### src/rtl/cpu_pkg.sv
// cpu_pkg: shared ALU opcodes, ALU handshake states and default datapath width.
package cpu_pkg;
    localparam int WIDTH_DEF = 16;
    localparam logic ALU_OP_ADD = 1'b0;
    localparam logic ALU_OP_SUB = 1'b1;
    typedef enum logic [1:0] {IDLE, CALC, DONE} alu_state_t;
endpackage

### src/rtl/alu_digit_adder.sv
// alu_digit_adder: combinational DIGIT_W-bit adder with carry in/out, reused each serial step.
module alu_digit_adder #(
    parameter int DIGIT_W = 4
) (
    input  logic [DIGIT_W-1:0] a,
    input  logic [DIGIT_W-1:0] b,
    input  logic               cin,
    output logic [DIGIT_W-1:0] sum,
    output logic               cout
);
    assign {cout, sum} = {1'b0, a} + {1'b0, b} + {{DIGIT_W{1'b0}}, cin};
endmodule

### src/rtl/serial_alu.sv
// serial_alu: digit-serial add/sub (LSB first) behind an alu_start/alu_done four-phase handshake.
// Define SERIAL_ALU_FLAGS_EN to build the Z/C/V flag registers; otherwise the flags read 0.
module serial_alu
    import cpu_pkg::*;
#(
    parameter int WIDTH   = WIDTH_DEF,
    parameter int DIGIT_W = 4
) (
    input  logic             clk,
    input  logic             reset,
    input  logic             alu_start,
    input  logic             alu_op,
    input  logic             immediate,
    input  logic [WIDTH-1:0] operand_a,
    input  logic [WIDTH-1:0] operand_b,
    input  logic [WIDTH-1:0] sgnext_imm,
    output logic [WIDTH-1:0] alu_result,
    output logic             alu_done,
    output logic             flag_z,
    output logic             flag_c,
    output logic             flag_v
);
    localparam int STEPS = WIDTH / DIGIT_W;
    localparam int CW    = (STEPS > 1) ? $clog2(STEPS) : 1;

    alu_state_t state, state_nxt;
    logic [WIDTH-1:0]   a_sh, b_sh, sum_sh, sum_next, b_sel, b_in;
    logic [CW-1:0]      cnt;
    logic               carry, cout, accept, step, step_last;
    logic [DIGIT_W-1:0] dsum;

    assign b_sel     = immediate ? sgnext_imm : operand_b;
    assign b_in      = (alu_op == ALU_OP_ADD) ? b_sel : ~b_sel;
    assign accept    = (state == IDLE) && alu_start;
    assign step      = (state == CALC) && alu_start;
    assign step_last = step && (cnt == CW'(STEPS - 1));
    // New digit enters at the top so the LSB digit ends up at bit 0 after STEPS shifts
    assign sum_next  = (sum_sh >> DIGIT_W) | (WIDTH'(dsum) << (WIDTH - DIGIT_W));

    alu_digit_adder #(.DIGIT_W(DIGIT_W)) u_add (
        .a    (a_sh[DIGIT_W-1:0]),
        .b    (b_sh[DIGIT_W-1:0]),
        .cin  (carry),
        .sum  (dsum),
        .cout (cout)
    );

    always_ff @(posedge clk or posedge reset) begin
        if (reset) state <= IDLE;
        else       state <= state_nxt;
    end

    always_comb begin
        state_nxt = state;
        case (state)
            IDLE:    state_nxt = alu_start ? CALC : IDLE;
            CALC:    state_nxt = !alu_start ? IDLE : step_last ? DONE : CALC;
            DONE:    state_nxt = alu_start ? DONE : IDLE;
            default: state_nxt = IDLE;
        endcase
    end

    always_ff @(posedge clk or posedge reset) begin
        if (reset) begin
            a_sh       <= '0;
            b_sh       <= '0;
            sum_sh     <= '0;
            carry      <= 1'b0;
            cnt        <= '0;
            alu_result <= '0;
            alu_done   <= 1'b0;
        end else begin
            if (accept) begin
                a_sh  <= operand_a;
                b_sh  <= b_in;
                carry <= (alu_op == ALU_OP_SUB);
                cnt   <= '0;
            end
            if (step) begin
                a_sh   <= a_sh >> DIGIT_W;
                b_sh   <= b_sh >> DIGIT_W;
                sum_sh <= sum_next;
                carry  <= cout;
                cnt    <= cnt + CW'(1);
            end
            if (step_last) begin
                alu_result <= sum_next;
                alu_done   <= 1'b1;
            end
            if (state == DONE && !alu_start) alu_done <= 1'b0;
        end
    end

`ifdef SERIAL_ALU_FLAGS_EN
    logic a_msb, b_msb;
    always_ff @(posedge clk or posedge reset) begin
        if (reset) begin
            a_msb  <= 1'b0;
            b_msb  <= 1'b0;
            flag_z <= 1'b0;
            flag_c <= 1'b0;
            flag_v <= 1'b0;
        end else begin
            if (accept) begin
                a_msb <= operand_a[WIDTH-1];
                b_msb <= b_in[WIDTH-1];
            end
            if (step_last) begin
                flag_z <= (sum_next == '0);
                flag_c <= cout;
                flag_v <= (a_msb == b_msb) && (sum_next[WIDTH-1] != a_msb);
            end
        end
    end
`else
    assign flag_z = 1'b0;
    assign flag_c = 1'b0;
    assign flag_v = 1'b0;
`endif
endmodule

### config.mk
export PLATFORM = asap7
export DESIGN_NAME = serial_alu
export DESIGN_NICKNAME = d
export VERILOG_FILES = /design/src/rtl/cpu_pkg.sv /design/src/rtl/alu_digit_adder.sv /design/src/rtl/serial_alu.sv
export SDC_FILE = /design/constraint.sdc
export NUM_CORES = 1
export LEC_CHECK = 0
export ABC_AREA = 0
export BUFFER_PORTS_ARGS = -buffer_cell BUFx2_ASAP7_75t_R
export CAP_MARGIN = 20
export CORE_UTILIZATION = 35
export CORNER = WC
export DETAILED_ROUTE_END_ITERATION = 8
export PLACE_DENSITY_LB_ADDON = 0.05
export SETUP_SLACK_MARGIN = 40.0
export SLEW_MARGIN = 15
export SYNTH_ARGS = -nofsm -noshare
export SYNTH_HDL_FRONTEND = slang
export SYNTH_SLANG_ARGS = --single-unit
### constraint.sdc
# times in ps, capacitances in fF
create_clock -name clk -period 700 [get_ports clk]
set_input_delay 35 -clock clk [delete_from_list [all_inputs] [get_ports clk]]
set_output_delay 35 -clock clk [all_outputs]
set_load 10 [all_outputs]
==> impl_metrics.csv, run 1 <==
group,metric,value,unit
detailed_routing,totalWireLength,923,µm
cells_and_area,regArea,25.02,µm²
floorplanning,coreArea,143.7,µm²
yosys,ys_seq_area_share,48.60,%
cells_and_area,area_growth,23.93,%
floorplanning,fp.dieW,14.13,µm
power,p_sw_share,38.69,%
global_routing,grt-ovfl-total,0,
global_routing,grt_usage,6.163,%
timing,totalNegativeSetupSlack,0,ps
clock_network,clkLatencyLatePin,91,ps
yosys,ys_ff_latch,66,
yosys,synthFlopType,"DFFASRHQNx1",
floorplanning,rows,44,
global_routing,grt_max_degree,43,
critical_path,end_kind,"register",
timing,fin_crit,474.9,ps
detailed_routing,ant_nets,0,
detailed_routing,vias,3346,
global_routing,grt_pass1_vias,3345,
clock_network,cts_buffers,9,
timing,maxSlewViolCount,0,
cells_and_area,fin_cells,576,
floorplanning,initial_core_util,35.83,%
yosys,synth_cell_types,32,
yosys,synthArstFlopShare,100.0,%
power,p_clk_share,18.2,%
timing,tightest_slew,241.0,ps
detailed_routing,drt_iter0_drc,50,
critical_path,critPathRequiredTime,762,ps
critical_path,crit_top_cell,"FAx1",
placement,dp_hpwl,658.6,µm
power,power_switching,0.1533,mW
critical_path,crit_arrival,537,ps
clock_network,clock_sinks,66,
power,p_int,0.2424,mW
yosys,ys.warnings.count,1,
yosys,netlist_top_cells_area,"DFFASRHQNx1, NAND2x1, AOI21x1",
floorplanning,die_h,14.13,µm
critical_path,slowest_delay,102,ps
placement,dp_cells,539,
clock_network,cts_resized,0,
power,powerDensity,6211,nW/µm²
detailed_routing,via_per_inst,5.809,
clock_network,cts_tree,"built",
clock_network,h-tree-depth,3,
timing,report.final.hold_viol_count,0,
detailed_routing,wl_per_cell,1.602,µm
yosys,syn-instance-count,336,
power,p_comb_share,42.4,%
critical_path,crit_path_start_kind,"register",
cells_and_area,layout-drive-gt1-share,38.52,%
global_routing,grt_pass1_wl,1.546,mm
critical_path,worstPathMaxFanout,2,
power,seqPwrFrac,39.5,%
timing,setup_violations,0,
cells_and_area,multi_input_area,22.72,µm²
floorplanning,die_area,199.6,µm²
cells_and_area,diodes,0,
timing,max_slew_margin,24.68,%
yosys,avgSynthCellArea,0.1532,µm²
timing,max_freq,2.106,GHz
power,p_leak,555.2,nW
timing,rsz0062_at_grt,"no",
cells_and_area,nets,540,
timing,skew,6.024,ps
timing,min_period_over_period,67.84,%
power,ir_drop,1121,µV
detailed_routing,route.detailed.drc,0,
cells_and_area,n_fill_cell,781,
placement,portBuffers,69,
floorplanning,top_level_ports,73,
clock_network,cts_max_path_buffers,2,
detailed_routing,drt-pass1-iter-count,3,
clock_network,path_clk_slew,31,ps
critical_path,cp_slowest_cell,"DFFASRHQNx1",
yosys,synth_top_area_share,48.60,%
placement,place.gp.congestion,0.5118,
yosys,netlist_area,51.48,µm²
job,maxCapViolCount,0,
clock_network,cts-root-buf,"BUFx4",
critical_path,path_class,"reg -> reg",
yosys,yosysTopAreaCell,"DFFASRHQNx1",
outcome,outcome,"finished, final reports clean",
critical_path,worstPathCellList,"INVx1, FAx1, INVx1, FAx1, FAx1, XNOR2x2, XNOR2x2, AND2x2, AO21x2",
hold_path,hold_class,"in -> reg",
==> cells by family (layout without fill, tap and decap cells) <==
logic type	after synthesis	in the layout	synth area share (%)
adders and majority gates	5	5	1.699
other	2	69	0.1699
DFF	66	66	48.60
xor gates and xnor gates	18	18	5.721
buffers and inverters	57	142	7.108
and+or+nand+nor	82	82	14.42
AOI/OAI and AO/OA	106	106	22.29
==> synthesized netlist by cell type, types with 4 or more instances <==
cell type,count
OA21x2,18
AOI21x1,22
OR3x1,15
BUFx2,11
DFFASRHQNx1,66
AND2x2,18
INVx1,32
XNOR2x1,4
BUFx3,8
AO21x2,7
AND3x1,12
OA211x2,12
AO22x1,4
OAI22x1,4
OAI21x1,14
AO21x1,24
BUFx6f,4
XOR2x2,12
NAND2x1,31
==> per-stage QoR <==
| stage | utilization [%] | total power [mW] | setup slack [ps] | hold slack (ps) | instance area (µm²) |
|---|---|---|---|---|---|
| global placement | 41.79 | 0.3260 | 230.3 | 69.66 | 60.06 |
| floorplan | - | 0.3016 | 240.8 | 44.39 | 54.41 |
| detailed placement | 41.79 | 0.3269 | 226.8 | 70.10 | 60.06 |
| global route | 44.40 | 0.4123 | 206.4 | 0.6536 | 63.80 |
| finish | 44.40 | 0.3963 | 225.1 | 5.724 | 63.80 |
| CTS | 44.22 | 0.4000 | 219.8 | 0.06055 | 63.54 |
==> layer usage <==
metal	GRT usage, %	wire length, µm	vias up
M2	12.62	361	1857
M6	0	0	0
M5	3.210	47	0
M1	-	-	1327
M4	2.529	63	49
M7	0	0	-
M3	12.00	450	113
==> cell type report <==
| cell class | count | area share [%] |
|---|---|---|
| clock buffers | 15 | 3.176 |
| tie cells | 69 | 4.730 |
| inverters | 33 | 2.331 |
| repair buffers | 94 | 10.92 |
| multi-input cells | 211 | 35.60 |
| flip-flops and latches | 66 | 39.21 |
| well taps | 88 | 4.022 |
==> flip-flops by register name, summed over array words and instances (netlist names) <==
name        count
alu_done        1
a_sh           16
carry           1
sum_sh         12
cnt             2
alu_result     16
b_sh           16
state           2
==> power by group through the flow <==
stage / sequential (mW) / clock, mW / combinational, mW
floorplan: 0.156 / 0 / 0.146
global placement: 0.159 / 0 / 0.167
detailed placement: 0.159 / 0 / 0.168
CTS: 0.157 / 0.0736 / 0.169
global route: 0.159 / 0.0765 / 0.177
finish: 0.156 / 0.0720 / 0.168
==> worst max-delay path: cells and delay by family, from the launching register on <==
| family | cells | cell delay, ps |
|---|---|---|
| DFF | 1 | 102 |
| and+or+nand+nor | 1 | 29 |
| adders and majority gates | 3 | 125 |
| xor gates and xnor gates | 2 | 109 |
| buffers and inverters | 2 | 57 |
| AOI/OAI and AO/OA | 1 | 24 |
==> what timing repair did <==
action / in CTS / in global routing
hold endpoints to repair: 56 / 0
setup buffers: 0 / 0
hold buffers: 20 / 0
==> worst paths after layout <==
check | from | endpoint | slack (ps) | depth (start not counted)
max | b_sh[0] | alu_result[15] | 225 | 9
min | alu_start | state[1] | 6 | 4
max reg2reg | b_sh[0] | alu_result[15] | 225 | 9
min reg2reg | b_sh[14] | b_sh[14] | 81 | 1
max in group asynchronous | reset | a_sh[0] | 498 | 4
min in group asynchronous | reset | alu_result[13] | 13 | 3
==> layout by cell type (no fill, tap or decap), types with 12 or more instances in the layout <==
cell type | synthesis | layout
BUFx2 | 11 | 92
DFFASRHQNx1 | 66 | 66
TIEHIx1 | 1 | 66
NAND2x1 | 31 | 31
INVx1 | 32 | 31
AO21x1 | 24 | 24
AOI21x1 | 22 | 22
OA21x2 | 18 | 18
AND2x2 | 18 | 18
OR3x1 | 15 | 15
OAI21x1 | 14 | 14
OA211x2 | 12 | 12
AND3x1 | 12 | 12
XOR2x2 | 12 | 12
Power figures use the tool's default switching activity.
==> inputs of run 2 (changes only) <==
==> constraint.sdc (replaced) <==
# times in ps, capacitances in fF
create_clock -name clk -period 390 [get_ports clk]
set_input_delay 19.5 -clock clk [delete_from_list [all_inputs] [get_ports clk]]
set_output_delay 19.5 -clock clk [all_outputs]
set_load 10 [all_outputs]
==> impl_metrics.csv, run 2 (same netlist as run 1, synthesis figures left out) <==
group,metric,value,unit
outcome,outcome,"finished with violations",
outcome,violations,"negative setup slack",
placement,dp_hpwl,691.2,µm
critical_path,path_class,"reg -> reg",
detailed_routing,wl_per_cell,1.560,µm
cells_and_area,largestRegisters,"a_sh (16), alu_result (16), b_sh (16)",
timing,totalNegativeSetupSlack,-200.3,ps
timing,max_freq,2.197,GHz
clock_network,cts_max_path_buffers,2,
power,total_power,0.7295,mW
clock_network,cts-root-buf,"BUFx4",
cells_and_area,area_growth,29.62,%
global_routing,grt_pass1_vias,3652,
placement,placed_area,62.04,µm²
cells_and_area,final_core_util,46.44,%
critical_path,end_kind,"register",
job,maxCapViolCount,0,
critical_path,critPathRequiredTime,451,ps
placement,dpl_worst_slack,-70.83,ps
cells_and_area,nets,572,
floorplanning,rows,44,
timing,min_period_over_period,116.7,%
critical_path,crit_arrival,517,ps
clock_network,clock_sinks,66,
timing,setup_slack,-65.27,ps
hold_path,hold_class,"in -> reg",
cells_and_area,fin_cells,609,
clock_network,cts_buffers,9,
floorplanning,coreArea,143.7,µm²
global_routing,grt-ovfl-total,0,
global_routing,grt_pass1_wl,1.613,mm
floorplanning,initial_core_util,35.83,%
timing,report.final.hold_viol_count,0,
cells_and_area,layout_common_cells,"BUFx2, DFFASRHQNx1, TIEHIx1",
timing,setup_violations,5,
floorplanning,die_area,199.6,µm²
detailed_routing,via_per_inst,5.727,
timing,hold_ws,7.202,ps
critical_path,crit_path_start_kind,"register",
detailed_routing,drt-pass1-iter-count,2,
timing,fin_crit,455.3,ps
clock_network,h-tree-depth,3,
clock_network,cts_tree,"built",
timing,maxSlewViolCount,0,
power,powerDensity,10930,nW/µm²
clock_network,path_clk_slew,32,ps
timing,skew,5.587,ps
placement,place.gp.congestion,0.5193,
detailed_routing,ant_nets,0,
cells_and_area,stdcell_area,66.73,µm²
detailed_routing,vias,3488,
global_routing,grt_max_degree,39,
cells_and_area,diodes,0,
power,ir_drop,2372,µV
detailed_routing,drt_iter0_drc,50,
timing,tightest_slew,147.2,ps
floorplanning,die_h,14.13,µm
timing,max_slew_margin,54.01,%
placement,dp_cells,559,
cells_and_area,layout-drive-gt1-share,42.99,%
floorplanning,fp.dieW,14.13,µm
critical_path,worstPathMaxFanout,2,
detailed_routing,totalWireLength,950,µm
placement,portBuffers,69,
power,p_leak,605.1,nW
floorplanning,top_level_ports,73,
timing,rsz0062_at_grt,"yes",
global_routing,grt_usage,6.389,%
detailed_routing,route.detailed.drc,0,
cells_and_area,final_common_cell,"BUFx2",
cells_and_area,n_fill_cell,813,
clock_network,clkLatencyLatePin,91,ps
==> run 2: cell type report <==
type                            instances  area, µm²  share of cell area (%)
Clock buffer                           16      1.997                   2.993
Inverter                               33      1.516                   2.272
Multi-Input combinational cell        211      22.77                   34.13
Sequential cell                        66      25.02                   37.49
Tap cell                               88      2.566                   3.845
Tie cell                               69      3.018                   4.523
Timing Repair Buffer                  126      9.842                   14.75
==> run 2: metal layers <==
layer | part of all wire, % | vias up | GRT usage (%) | routed length, µm
M7 | 0 | - | 0 | 0
M6 | 0 | 0 | 0 | 0
M5 | 4.8 | 0 | 3.231 | 46
M4 | 6.9 | 55 | 2.448 | 66
M3 | 49 | 128 | 12.94 | 466
M2 | 39 | 1914 | 12.74 | 371
M1 | - | 1391 | - | -
==> run 2: worst paths after layout <==
check / from / endpoint / slack [ps] / cells past startpoint
worst max register to register: carry / alu_result[15] / -65 / 9
worst min-delay path: operand_a[12] / a_sh[12] / 7 / 4
min in group asynchronous: reset / alu_result[12] / 10 / 4
max in group asynchronous: reset / b_sh[6] / 252 / 5
worst max-delay path: carry / alu_result[15] / -65 / 9
worst min register to register: b_sh[14] / b_sh[14] / 81 / 1
==> run 2: timing repair <==
item / 4_1_cts / 5_1_grt
endpoints found under the hold margin: 50 / 2
setup endpoints to repair: 25 / 20
hold buffers: 27 / 2
setup buffers: 4 / 1
gates resized for setup: 4 / 5
pin swaps: 2 / 3
==> run 2: worst max-delay path, stage by stage, from the launching register on <==
cell,delay (ps)
DFFASRHQNx1,96
INVx1,27
FAx1,29
INVx1,25
FAx1,41
FAx1,46
XNOR2x2,64
XNOR2x2,45
AND2x2,29
AO21x2,22
==> run 2: where the power goes <==
group | switching [mW] | total (mW) | internal (mW)
Clock | 0.0522 | 0.125 | 0.0730
Sequential | 0.0406 | 0.279 | 0.238
Combinational | 0.187 | 0.326 | 0.139
==> inputs of run 3 (changes only) <==
--- a/config.mk
+++ b/config.mk
@@ -6,14 +6,14 @@
 export NUM_CORES = 1
 export LEC_CHECK = 0
 export ABC_AREA = 0
-export BUFFER_PORTS_ARGS = -buffer_cell BUFx2_ASAP7_75t_R
 export CAP_MARGIN = 20
 export CORE_UTILIZATION = 35
 export CORNER = WC
 export DETAILED_ROUTE_END_ITERATION = 8
+export DONT_BUFFER_PORTS = 1
 export PLACE_DENSITY_LB_ADDON = 0.05
 export SETUP_SLACK_MARGIN = 40.0
-export SLEW_MARGIN = 15
+export SLEW_MARGIN = 30
 export SYNTH_ARGS = -nofsm -noshare
 export SYNTH_HDL_FRONTEND = slang
 export SYNTH_SLANG_ARGS = --single-unit
==> impl_metrics.csv, run 3 (same netlist as run 1, synthesis figures left out) <==
group,metric,value,unit
outcome,outcome,"finished with violations",
outcome,violations,"negative setup slack",
cells_and_area,layout_common_cells,"BUFx2, DFFASRHQNx1, TIEHIx1",
cells_and_area,fin_cells,592,
detailed_routing,wl_m4,60,µm
critical_path,crit_path_start_kind,"register",
global_routing,grt-ovfl-total,0,
placement,place.gp.congestion,0.5216,
critical_path,path_class,"reg -> reg",
timing,maxSlewViolCount,0,
clock_network,clock_sinks,66,
detailed_routing,totalWireLength,979,µm
placement,dp_hpwl,678,µm
clock_network,cts_max_path_buffers,2,
floorplanning,die_h,14.13,µm
power,ir_drop,2067,µV
job,maxCapViolCount,0,
clock_network,cts_buffers,9,
clock_network,cts_tree,"built",
timing,skew,5.271,ps
critical_path,crit_arrival,521,ps
placement,portBuffers,0,
cells_and_area,nets,556,
floorplanning,fp.dieW,14.13,µm
floorplanning,top_level_ports,73,
cells_and_area,final_common_cell,"BUFx2",
timing,setup_slack,-69.83,ps
timing,max_freq,2.175,GHz
timing,rsz0062_at_grt,"yes",
timing,setup_violations,5,
cells_and_area,layout-drive-gt1-share,40.87,%
detailed_routing,ant_nets,0,
cells_and_area,largestRegisters,"a_sh (16), alu_result (16), b_sh (16)",
timing,tightest_slew,154.8,ps
detailed_routing,drt-pass1-iter-count,3,
detailed_routing,wl_m3,489,µm
critical_path,worstPathMaxFanout,2,
detailed_routing,top_layer,"M5",
timing,hold_ws,8.893,ps
detailed_routing,vias,3416,
clock_network,clkLatencyLatePin,91,ps
placement,dp_cells,508,
floorplanning,initial_core_util,35.83,%
floorplanning,rows,44,
cells_and_area,n_fill_cell,782,
floorplanning,die_area,199.6,µm²
global_routing,grt_pass1_wl,1.628,mm
clock_network,h-tree-depth,3,
detailed_routing,wl_per_cell,1.654,µm
timing,max_slew_margin,51.63,%
clock_network,path_clk_slew,32,ps
hold_path,hold_class,"in -> reg",
floorplanning,coreArea,143.7,µm²
power,powerDensity,10830,nW/µm²
cells_and_area,stdcell_area,64.91,µm²
cells_and_area,final_core_util,45.17,%
timing,min_period_over_period,117.9,%
placement,placed_area,58.15,µm²
cells_and_area,diodes,0,
global_routing,grt_max_degree,39,
cells_and_area,multi_input_area,22.77,µm²
timing,report.final.hold_viol_count,0,
global_routing,grt_pass1_vias,3492,
detailed_routing,drt_iter0_drc,32,
clock_network,cts-root-buf,"BUFx4",
detailed_routing,via_per_inst,5.770,
timing,fin_crit,459.8,ps
global_routing,grt_usage,6.517,%
cells_and_area,area_growth,26.08,%
power,p_leak,575.7,nW
cells_and_area,regArea,25.02,µm²
critical_path,critPathRequiredTime,451,ps
critical_path,end_kind,"register",
detailed_routing,m2_length,385,µm
detailed_routing,route.detailed.drc,0,
run 3: cell count changes in the layout (fill, tap and decap cells not counted), sizes merged:
cell	before	now
INV	33	35
BUF	142	123
run 3: what timing repair did:
action	CTS	global route
setup buffers	1	2
setup endpoints to repair	23	25
endpoints found under the hold margin	77	9
hold buffers	62	4
pin swaps	2	5
run 3: final timing paths:
check	start	endpoint	slack, ps	cells after the start
hold reg to reg	b_sh[15]	b_sh[15]	81	1
setup / recovery	b_sh[0]	alu_result[15]	-70	9
hold / removal	operand_a[7]	a_sh[7]	9	5
setup reg to reg	b_sh[0]	alu_result[15]	-70	9
max in group asynchronous	reset	alu_result[0]	319	5
min in group asynchronous	reset	b_sh[7]	23	5
run 3: worst max-delay path: stages (launching register included):
cell and delay [ps]:
DFFASRHQNx1 102, INVx2 24, FAx1 30, INVx1 25, FAx1 40, FAx1 46, XNOR2x2 65, XNOR2x2 45
AND2x2 29, AO21x2 23
run 3: layout make-up:
cell class	count	area share [%]
flip-flops and latches	66	38.54
inverters	33	2.314
multi-input cells	211	35.09
clock inverters	2	0.2246
clock buffers	13	2.179
repair buffers	110	13.05
tie cells	69	4.650
well taps	88	3.953
run 3: power breakdown:
part / internal (mW) / total [mW] / switching [mW]
Clock: 0.0513 / 0.105 / 0.0536
Sequential: 0.238 / 0.278 / 0.0398
Combinational: 0.134 / 0.320 / 0.186
Total: 0.423 / 0.703 / 0.279
run 3: through the flow:
stage | setup slack [ps] | power [mW] | setup TNS, ps
after floorplan | -69.20 | 0.5411 | -145.6
after CTS | -78.90 | 0.7080 | -204.7
after global routing | -82.76 | 0.7316 | -255.7
after detailed placement | -73.13 | 0.5918 | -182.5
after global placement | -65.21 | 0.5901 | -145.7
final | -69.83 | 0.7028 | -184.2
run 3: routing by layer:
metal  global-route usage (%)  vias to the layer above
M5                      3.147                        0
M7                          0                        -
M1                          -                     1355
M3                      13.21                      126
M2                      13.20                     1887
M4                      2.408                       48
M6                          0                        0
